===== src/rtl/pixel_word_fifo.sv =====
// pixel_word_fifo: packs framed 8-bit pixels into 32-bit words and buffers them in a fall-through FIFO
module pixel_word_fifo #(
  parameter int ROWS       = 112,
  parameter int COLS       = 112,
  parameter int DEPTH_LOG2 = 4
) (
  input  logic                  clk,
  input  logic                  reset,
  input  logic                  startFrame,
  input  logic [7:0]            pixelin,
  input  logic                  pixelvalid,
  input  logic                  rd_en,
  output logic [31:0]           rd_data,
  output logic                  rd_valid,
  output logic [DEPTH_LOG2:0]   fifo_count,
  output logic                  busy,
  output logic                  frame_done,
  output logic                  overflow
);
  localparam int DEPTH = 1 << DEPTH_LOG2;
  localparam logic [7:0] LAST_ROW = 8'(ROWS - 1);
  localparam logic [7:0] LAST_COL = 8'(COLS - 1);
  typedef enum logic [1:0] {IDLE, CAPTURE, FLUSH, DONE} state_t;
  state_t r_state, w_state_n;
  logic [7:0] r_row, r_col;
  logic [1:0] r_idx;
  logic [23:0] r_pack;
  logic [31:0] r_mem [DEPTH];
  logic [DEPTH_LOG2-1:0] r_wr_ptr, r_rd_ptr, w_rd_ptr_n;
  logic [DEPTH_LOG2:0] r_count;
  logic [31:0] r_rd_data, w_word;
  logic r_overflow, w_accept, w_last, w_push, w_pop, w_full, w_wr;
  assign w_accept   = r_state == CAPTURE && pixelvalid;
  assign w_last     = r_row == LAST_ROW && r_col == LAST_COL;
  assign w_push     = (w_accept && r_idx == 2'd3) || r_state == FLUSH;
  // Lanes not yet filled are already zero because the pack register clears after every word
  assign w_word     = r_state == FLUSH ? {8'd0, r_pack} : {pixelin, r_pack};
  assign w_pop      = rd_en && r_count != '0;
  assign w_full     = r_count == (DEPTH_LOG2 + 1)'(DEPTH);
  assign w_wr       = w_push && (!w_full || w_pop);
  assign w_rd_ptr_n = r_rd_ptr + DEPTH_LOG2'(w_pop);
  always_comb begin
    w_state_n = r_state;
    case (r_state)
      IDLE:    w_state_n = startFrame ? CAPTURE : IDLE;
      CAPTURE: w_state_n = (w_accept && w_last) ? (r_idx == 2'd3 ? DONE : FLUSH) : CAPTURE;
      FLUSH:   w_state_n = DONE;
      default: w_state_n = IDLE;
    endcase
  end
  always_ff @(posedge clk) begin
    if (!reset) begin
      r_state    <= IDLE;
      r_row      <= '0;
      r_col      <= '0;
      r_idx      <= '0;
      r_pack     <= '0;
      r_wr_ptr   <= '0;
      r_rd_ptr   <= '0;
      r_count    <= '0;
      r_rd_data  <= '0;
      r_overflow <= 1'b0;
    end else begin
      r_state <= w_state_n;
      if (r_state == IDLE && startFrame) begin
        r_row      <= '0;
        r_col      <= '0;
        r_idx      <= '0;
        r_pack     <= '0;
        r_overflow <= 1'b0;
      end else if (w_accept) begin
        r_idx  <= r_idx + 2'd1;
        r_pack <= r_idx == 2'd3 ? '0 : r_pack | (24'(pixelin) << {r_idx, 3'b000});
        r_col  <= r_col == LAST_COL ? '0 : r_col + 8'd1;
        if (r_col == LAST_COL) r_row <= r_row + 8'd1;
      end
      if (w_push && w_full && !w_pop) r_overflow <= 1'b1;
      if (w_wr) r_wr_ptr <= r_wr_ptr + 1'b1;
      r_rd_ptr <= w_rd_ptr_n;
      r_count  <= r_count + (DEPTH_LOG2 + 1)'(w_wr) - (DEPTH_LOG2 + 1)'(w_pop);
      if (w_wr || w_pop) r_rd_data <= (w_wr && w_rd_ptr_n == r_wr_ptr) ? w_word : r_mem[w_rd_ptr_n];
    end
  end
  always_ff @(posedge clk) begin
    if (reset && w_wr) r_mem[r_wr_ptr] <= w_word;
  end
  assign rd_data    = r_rd_data;
  assign rd_valid   = r_count != '0;
  assign fifo_count = r_count;
  assign busy       = r_state == CAPTURE || r_state == FLUSH;
  assign frame_done = r_state == DONE;
  assign overflow   = r_overflow;
endmodule


===== config.mk =====
export PLATFORM = asap7
export DESIGN_NAME = pixel_word_fifo
export DESIGN_NICKNAME = d
export VERILOG_FILES = /design/src/rtl/pixel_word_fifo.sv
export SDC_FILE = /design/constraint.sdc
export NUM_CORES = 1
export LEC_CHECK = 0
export CAP_MARGIN = 20
export CORE_UTILIZATION = 60
export CORNER = TC
export DETAILED_ROUTE_END_ITERATION = 6
export DONT_BUFFER_PORTS = 1
export HOLD_SLACK_MARGIN = 12.0
export PLACE_DENSITY = 0.8
export SYNTH_ARGS = -nofsm -noshare
export SYNTH_HDL_FRONTEND = slang
export SYNTH_SLANG_ARGS = --single-unit

===== constraint.sdc =====
# times in ps, capacitances in fF
create_clock -name clk -period 670 [get_ports clk]
set_clock_uncertainty 20 [all_clocks]
set_input_delay 134 -clock clk [delete_from_list [all_inputs] [get_ports clk]]
set_output_delay 134 -clock clk [all_outputs]
set_load 1 [all_outputs]

==> metrics.txt, run 1 <==
status complete, no violations; I/O Buffers 0; Power Density 7700 nW/µm²; Cells after Synth 3791; DRT antenna net count 0; CTS Buf Count 34; most common cell after layout, fill and taps aside DFFHQNx1; vias in the first global route 32500; GP Congestion 0.593; synth warn 1; endpoint type of the worst setup path register; main combinational cell family by area after synthesis simple AND/OR/NAND/NOR gates; final setup fails 0; largest net degree at the start of global routing 153; post-CTS setup buffers 0; post-synthesis adder-cell area fraction 0.0429%; Tmin final 601 ps; CTS Buffer Depth 3; Sw Share 34.6%; Pre-antenna DRT Iters 5; max_slew headroom 4.70%; CP Launch Type register; post-cts gate resize count 0; post-DP HPWL 7340 µm; Detailed Route Iter0 Violations 1050; Via density 9.78; MaxCap Viol Count 0; die area 909 µm²; unrepaired setup endpoints after global routing no; Sw Pwr 1.27 mW; Clock Power Share 22.6%; first-pass GRT wire length 18300 µm; async set-or-reset flop fraction in the synthesized netlist 0%; Nets 3492; Sink Count 602; Mapped Avg Cell Area 0.125 µm²; Max Clock Freq 1.66 GHz; share of cells above drive strength 1 26.0%; core region area 781 µm²; simple-gate area share of the yosys netlist 30.3%; H-tree levels 2; clock latency on the worst-skew pair 96 ps; Ant. Diodes 0; clock root buffer BUFx8; critical path class reg -> reg; register bit total from synthesis 602; via count 36800; sequential area share after synthesis 36.9%; CTS tree built; Leak 483 nW; I/O Pins 54; Die Width 30.2 µm; fin crit share 89.7%; WL per Instance 3.28 µm; crit path max fanout 115; setup TNS 0 ps; Max Slew Vio Count 0; Arrival @ worst endpoint 654 ps; Mapped Nets 3805; Internal 2.39 mW; ys flop type DFFHQNx1; hold-fix buffers at CTS 0; Worst Hold Class in -> reg; DIE HEIGHT 30.2 µm; FP Rows 103; All-Layer GR Usage 15.9%; gr ovfl total 0; initial core utilization 60.9%; Worst VDD drop 5860 µV; Final Hold Viols 0; DRC viols 0; XOR/XNOR Fraction of Synth Area 0.573%; drt total wl 12300 µm; hold_ws 20.9 ps; combinational share of power 45.1%; Reg power frac 32.3%; CP required 723 ps; Mapped Area 476 µm²; Worst Max-Slew Pin Slew 305 ps; most frequent cells in the layout 600 x DFFHQNx1, 423 x OR3x1, 404 x OA21x2, 309 x AND3x1, 282 x AOI21x1; Worst-path clk slew 18 ps; compound-cell area share of the yosys netlist 24.7%; Yosys cell types 34; Layout area overhead -0.123%; fillers 3762
-- through the flow --
step	std cells	setup WS (ps)	instance area [µm²]	util [%]	power [mW]
finish	3760	69.2	475	60.8	3.66
global route	3760	67.4	475	60.8	3.72
CTS	3759	94.5	475	60.8	3.61
detailed placement	3699	97.7	460	58.9	2.82
global placement	3697	107	459	58.8	2.80
floorplan	3791	140	476	-	2.68
-- final cells by class --
class | count | area [µm²] | area share [%]
inverter | 74 | 3.34 | 0.703
tap | 258 | 7.52 | 1.58
multi-input combinational | 2680 | 264 | 55.7
clock buffer | 55 | 14.0 | 2.96
timing repair buffer | 86 | 9.51 | 2.00
clock inverter | 5 | 0.583 | 0.123
sequential | 602 | 176 | 37.0
-- sequential cells by signal, indices dropped and copies added, names as in the netlist --
register    cells
overflow        1
r_col           8
r_rd_ptr        4
r_pack         24
r_row           8
fifo_count      5
r_wr_ptr        4
r_mem         512
r_idx           2
rd_data        32
r_state         2
-- worst paths after layout --
| check | from | end | slack (ps) | cells past startpoint |
|---|---|---|---|---|
| setup / recovery | r_rd_ptr[0]$_SDFF_PN0_ | rd_data[12]$_SDFFE_PN0P_ | 69 | 9 |
| hold reg to reg | r_mem[0][10]$_DFFE_PP_ | r_mem[0][10]$_DFFE_PP_ | 33 | 1 |
| hold / removal | reset | r_state[0]$_SDFF_PN0_ | 21 | 1 |
| setup reg to reg | r_rd_ptr[0]$_SDFF_PN0_ | rd_data[12]$_SDFFE_PN0P_ | 69 | 9 |
-- synthesized netlist by cell type, types with 12 or more instances --
cell type,count,area share (%)
AND2x2,137,2.5
AND3x1,309,5.7
AND4x1,17,0.36
AND5x1,64,1.6
AO21x1,231,4.2
AOI21x1,282,6.9
BUFx2,418,6.4
DFFHQNx1,602,37
INVx1,74,0.68
NAND2x1,199,3.7
NOR2x1,109,2.0
OA211x2,64,1.6
OA21x2,404,8.7
OA22x2,55,1.7
OAI21x1,37,0.91
OR2x2,79,1.5
OR3x1,423,7.8
OR4x1,130,2.8
OR5x1,93,2.3
XNOR2x2,12,0.40
-- critical path, stage by stage (launching register included) --
cell	delay [ps]
DFFHQNx3	90
BUFx6f	64
INVx4	62
BUFx10	52
OR4x1	73
OA21x2	21
AO21x1	22
OA211x2	36
OR4x1	40
OAI21x1	13
-- routing by layer --
layer  GRT usage (%)  part of all wire [%]  vias to the layer above  wire [µm]
M1                 -                     -                    13000          -
M7            0.0432                0.0081                        -          1
M6           0.00686                     0                        2          0
M2              36.2                    32                    19900       3940
M3              33.8                    50                     3466       6170
M5              3.45                   3.3                        2        410
M4              3.44                    15                      389       1820
-- kinds of logic after synthesis --
family | after synthesis
flip-flops | 602
buffers and inverters | 509
AO/OA/AOI/OAI | 1096
AND/OR/NAND/NOR | 1566
XOR/XNOR | 17
adder cells (fa/ha/maj) | 1
-- power groups by stage --
stage	registers [mW]	clock network [mW]	logic [mW]
floorplan	1.20	0	1.48
global placement	1.22	0	1.58
detailed placement	1.22	0	1.60
CTS	1.19	0.820	1.61
global route	1.18	0.850	1.69
finish	1.18	0.826	1.65
Power figures use the tool's default switching activity.
==> inputs of run 2 (changes only) <==
--- a/config.mk
+++ b/config.mk
@@ -5,11 +5,13 @@
 export SDC_FILE = /design/constraint.sdc
 export NUM_CORES = 1
 export LEC_CHECK = 0
+export ABC_AREA = 1
 export CAP_MARGIN = 20
 export CORE_UTILIZATION = 60
 export CORNER = TC
 export DETAILED_ROUTE_END_ITERATION = 6
 export DONT_BUFFER_PORTS = 1
+export GPL_TIMING_DRIVEN = 0
 export HOLD_SLACK_MARGIN = 12.0
 export PLACE_DENSITY = 0.8
 export SYNTH_ARGS = -nofsm -noshare
==> metrics.txt, run 2 <==
status complete, no violations; core region area 735 µm²; Worst Max-Slew Pin Slew 141 ps; vias in the first global route 27500; CP dominant cell by count AOI21x1; synth warn 1; H-tree levels 2; I/O Buffers 0; Layout area overhead 5.07%; Power Density 7780 nW/µm²; fin crit share 75.2%; Biggest register r_mem; Mapped Area 446 µm²; Worst Path Buf+Inv 2; max_slew headroom 56.1%; hold-fix buffers at CTS 0; share of cells above drive strength 1 12.9%; largest net degree at the start of global routing 25; DIE HEIGHT 29.3 µm; GP Congestion 0.604; reg2reg start fifo_count[0]$_SDFF_PN0_; Final Hold Viols 0; Worst Hold Class in -> reg; first-pass GRT wire length 15500 µm; ys flop type DFFHQNx1; most common cell in the netlist AO21x1; instance area after placement 453 µm²; DRC viols 0; design area 468 µm²; endpoint type of the worst setup path register; post-CTS setup buffers 0; Yosys cell types 31; CTS Buf Count 34; clock latency on the worst-skew pair 97 ps; DRT antenna net count 0; register bit total from synthesis 602; most frequent cells in the layout 904 x AO21x1, 602 x DFFHQNx1, 539 x NOR2x1, 393 x AOI21x1, 331 x OAI21x1; Nets 3604; initial core utilization 60.7%; Mapped Nets 3568; most common cell after layout, fill and taps aside AO21x1; clock root buffer BUFx8; Leak 438 nW; top post-synthesis cells by count 904 x AO21x1, 602 x DFFHQNx1, 539 x NOR2x1; gr ovfl total 0; critical path class reg -> reg; fin util 63.7%; async set-or-reset flop fraction in the synthesized netlist 0%; Pre-antenna DRT Iters 4; Area contributors post-synth DFFHQNx1 39%, AO21x1 18%, NOR2x1 11%; CP required 730 ps; hold_sp pixelin[7]; Arrival @ worst endpoint 564 ps; die area 856 µm²; MaxCap Viol Count 0; CTS Buffer Depth 3; sequential area share after synthesis 39.4%; largest area contributor in the netlist DFFHQNx1; Ant. Diodes 0; cell family with most CP delay compound AO/OA/AOI/OAI gates; via count 32000; Worst VDD drop 4680 µV; Mapped Avg Cell Area 0.125 µm²; Routed M3 length 4910 µm; max incr delay on CP 74 ps; Max Clock Freq 1.98 GHz; CP Launch Type register; Max Slew Vio Count 0; setup TNS 0 ps; Via density 8.27; share of the synthesized area in the top cell type 39.4%; I/O Pins 54; drt total wl 10500 µm; Worst-path clk slew 19 ps; Tmin final 504 ps; Cells after Synth 3554; All-Layer GR Usage 14.3%; WL per Instance 2.72 µm; Sink Count 602; CP max stage cell DFFHQNx1; Detailed Route Iter0 Violations 659; CTS tree built; Largest register FFs 512; Crit. Startpoint fifo_count[0]$_SDFF_PN0_; FP Rows 100; crit path max fanout 10; M4 WL 1280 µm; crit-path cells NAND2x2 -> NOR2x1 -> AOI21x1 -> NAND2x1 -> BUFx3 -> BUFx2 -> AO21x1 -> AOI21x1 -> OAI21x1 -> AOI21x1 -> OAI21x1 -> AOI21x1; post-cts gate resize count 0; final setup fails 0; post-route M2 wirelength 4080 µm; unrepaired setup endpoints after global routing no; Die Width 29.3 µm; post-DP HPWL 8060 µm
[run 2: changes by cell type in the layout (fill, tap and decap cells not counted), moves of 229 or more]
cell     before  now
AND3x1      309   38
AO21x1      231  904
BUFx2         3  232
NOR2x1      109  539
OA21x2      404   23
OAI21x1      37  331
OR3x1       423   11
[run 2: kinds of logic after synthesis]
group / count (synthesis) / share of synthesized area [%]
XOR/XNOR: 13 / 0.468
AO/OA/AOI/OAI: 1661 / 37.5
AND/OR/NAND/NOR: 676 / 13.5
adder cells (fa/ha/maj): 1 / 0.0458
flip-flops: 602 / 39.4
buffers and inverters: 601 / 9.10
[run 2: power breakdown]
group / leakage (nW) / internal (mW) / switching [mW] / total (mW)
registers: 129 / 1.12 / 0.0267 / 1.15
logic: 286 / 0.639 / 1.01 / 1.65
clock network: 23.4 / 0.465 / 0.382 / 0.847
[run 2: layout make-up]
cell class | count | area, µm²
Tap cell | 251 | 7.32
Clock inverter | 7 | 0.510
Fill cell | 3958 | 267
Multi-Input combinational cell | 2351 | 230
Clock buffer | 55 | 14.8
Buffer | 330 | 28.7
Inverter | 271 | 11.9
Sequential cell | 602 | 176
[run 2: stage by stage]
step / setup slack [ps] / hold slack, ps / power [mW] / std cells
2_1_floorplan: 220 / 44.3 / 2.58 / 3554
3_3_place_gp: 138 / 45.7 / 2.80 / 3805
3_5_place_dp: 139 / 45.7 / 2.81 / 3805
4_1_cts: 179 / 21.4 / 3.63 / 3867
5_1_grt: 160 / 18.4 / 3.73 / 3867
6_report: 166 / 25.0 / 3.64 / 3867
[run 2: worst paths after layout]
kind,to,slack (ps),depth (start not counted)
hold reg to reg,r_mem[15][4]$_DFFE_PP_,43,2
hold / removal,r_pack[7]$_SDFFE_PP0P_,25,1
setup / recovery,rd_data[22]$_SDFFE_PN0P_,166,12
setup reg to reg,rd_data[22]$_SDFFE_PN0P_,166,12
[run 2: routing by layer]
layer	GRT usage, %	up-vias	part of all wire, %
M3	28.1	2149	47
M7	0	-	0
M1	-	11900	-
M5	2.36	2	2.3
M4	2.86	159	12
M6	0	0	0.0095
M2	36.5	17800	39
==> inputs of run 3 (changes only) <==
--- a/config.mk
+++ b/config.mk
@@ -5,7 +5,7 @@
 export SDC_FILE = /design/constraint.sdc
 export NUM_CORES = 1
 export LEC_CHECK = 0
-export ABC_AREA = 1
+export ABC_AREA = 0
 export CAP_MARGIN = 20
 export CORE_UTILIZATION = 60
 export CORNER = TC
==> constraint.sdc (replaced) <==
# times in ps, capacitances in fF
create_clock -name clk -period 480 [get_ports clk]
set_clock_uncertainty 20 [all_clocks]
set_input_delay 96 -clock clk [delete_from_list [all_inputs] [get_ports clk]]
set_output_delay 96 -clock clk [all_outputs]
set_load 1 [all_outputs]
==> metrics.txt, run 3 (synthesized netlist as in run 1, its figures left out) <==
via count 39600; Worst-path clk slew 17 ps; Arrival @ worst endpoint 553 ps; Die Width 30.2 µm; setup TNS -1.18 ps; post-DP HPWL 11400 µm; I/O Pins 54; Max Slew Vio Count 0; Internal 3.43 mW; Worst Max-Slew Pin Slew 131 ps; die area 909 µm²; crit path max fanout 19; CP required 552 ps; Multi-input gate area 265 µm²; Ant. Diodes 0; Worst VDD drop 4510 µV; clock root buffer BUFx8; PnR Total Power 5.41 mW; endpoint type of the worst setup path register; failing checks negative hold slack, negative setup slack; Biggest register r_mem; final setup fails 1; vias in the first global route 33100; drt total wl 15300 µm; clock latency on the worst-skew pair 102 ps; Clock Power Share 21.9%; fillers 4253; Largest register FFs 512; Sw Share 36.5%; DRC viols 0; initial core utilization 60.9%; gr ovfl total 0; Final Hold Viols 1; Worst Hold Class in -> reg; hold_ws -16.7 ps; Pre-antenna DRT Iters 5; status finished, violations left; final worst slack -1.18 ps; Sw Pwr 1.98 mW; CTS tree built; Tmin final 481 ps; FP Rows 103; DIE HEIGHT 30.2 µm; fin crit share 100%; max_slew headroom 59.1%; share of cells above drive strength 1 33.4%; Via density 9.54; most frequent cells in the layout 600 x DFFHQNx1, 446 x BUFx2, 423 x OR3x1, 404 x OA21x2, 309 x AND3x1; All-Layer GR Usage 19.6%; Nets 3882; critical path class reg -> reg; combinational share of power 48.0%; MaxCap Viol Count 0; first-pass GRT wire length 21300 µm; Leak 518 nW; Sequential Area 176 µm²; largest net degree at the start of global routing 27; DRT antenna net count 0; WL per Instance 3.69 µm; Max Clock Freq 2.08 GHz; Reg power frac 30.1%; Sink Count 602; Detailed Route Iter0 Violations 1132; Power Density 10800 nW/µm²; core region area 781 µm²; CTS Buf Count 35; most common cell after layout, fill and taps aside DFFHQNx1; Layout area overhead 5.65%; GP Congestion 0.678; H-tree levels 2; CP Launch Type register; I/O Buffers 0; CTS Buffer Depth 3; unrepaired setup endpoints after global routing yes
## run 3: cell types whose count changed in the layout (fill, tap and decap cells not counted), sizes merged, moves of 125 or more
cell	previous run	this run
AND3	38	309
AO21	904	232
BUF	385	525
INV	278	82
NAND2	45	200
NOR2	541	109
OA21	23	404
OAI21	331	37
OR3	11	423
OR4	5	130
## run 3: layout make-up
cell class,instances,area share [%]
buffer,434,6.46
multi-input combinational,2680,52.7
sequential,602,34.9
clock buffer,50,2.68
timing repair buffer,41,0.635
tap,258,1.50
inverter,74,0.644
clock inverter,12,0.450
## run 3: worst max-delay path: stages, from the launching register on
cell and delay (ps):
DFFHQNx1 64, AND5x2 44, BUFx6f 28, NOR2x2 16
BUFx6f 26, AND3x1 31, BUFx2 25, AOI21x1 19
OR2x2 28, FAx1 27, INVx1 16, AND4x1 32
AO21x1 20, XNOR2x2 35, AND2x2 19
## run 3: power by group through the flow
| stage | Clock, mW | Sequential, mW | Combinational (mW) |
|---|---|---|---|
| after floorplan | 0 | 1.67 | 2.07 |
| after global placement | 0 | 1.69 | 2.48 |
| after detailed placement | 0 | 1.69 | 2.49 |
| after CTS | 1.17 | 1.64 | 2.51 |
| after global routing | 1.21 | 1.63 | 2.64 |
| final | 1.18 | 1.63 | 2.60 |
## run 3: layer usage
layer  track usage, %  wire [µm]
M2               42.6       4580
M3               38.6       7090
M4               9.36       2920
M5               5.33        642
M6              0.137         42
M7              0.419         40
## run 3: final timing paths
| kind | from | end | slack [ps] | cells past startpoint |
|---|---|---|---|---|
| worst min-delay path | reset | fifo_count[4]$_SDFF_PN0_ | -17 | 1 |
| worst max-delay path | fifo_count[0]$_SDFF_PN0_ | fifo_count[4]$_SDFF_PN0_ | -1 | 14 |
| worst min register to register | r_mem[0][16]$_DFFE_PP_ | r_mem[0][16]$_DFFE_PP_ | 32 | 1 |
| worst max register to register | fifo_count[0]$_SDFF_PN0_ | fifo_count[4]$_SDFF_PN0_ | -1 | 14 |
## run 3: metrics by stage
| stage | instance area [µm²] | setup slack (ps) | cells | util, % | hold slack [ps] |
|---|---|---|---|---|---|
| final | 502 | -1.18 | 4151 | 64.3 | -16.7 |
| after global routing | 502 | -7.75 | 4151 | 64.3 | -22.0 |
| after CTS | 501 | -1.77 | 4137 | 64.2 | -20.4 |
| after detailed placement | 483 | -53.4 | 4049 | 61.9 | 32.8 |
| after global placement | 483 | -52.9 | 4049 | 61.9 | 32.2 |
| after floorplan | 476 | 1.72 | 3791 | - | 31.1 |
## run 3: timing repair
action,CTS,global route
gates resized for setup,6,6
pin swaps,0,4
setup buffers,2,8
endpoints found under the setup margin,35,177
hold buffers,25,6
endpoints found under the hold margin,31,10
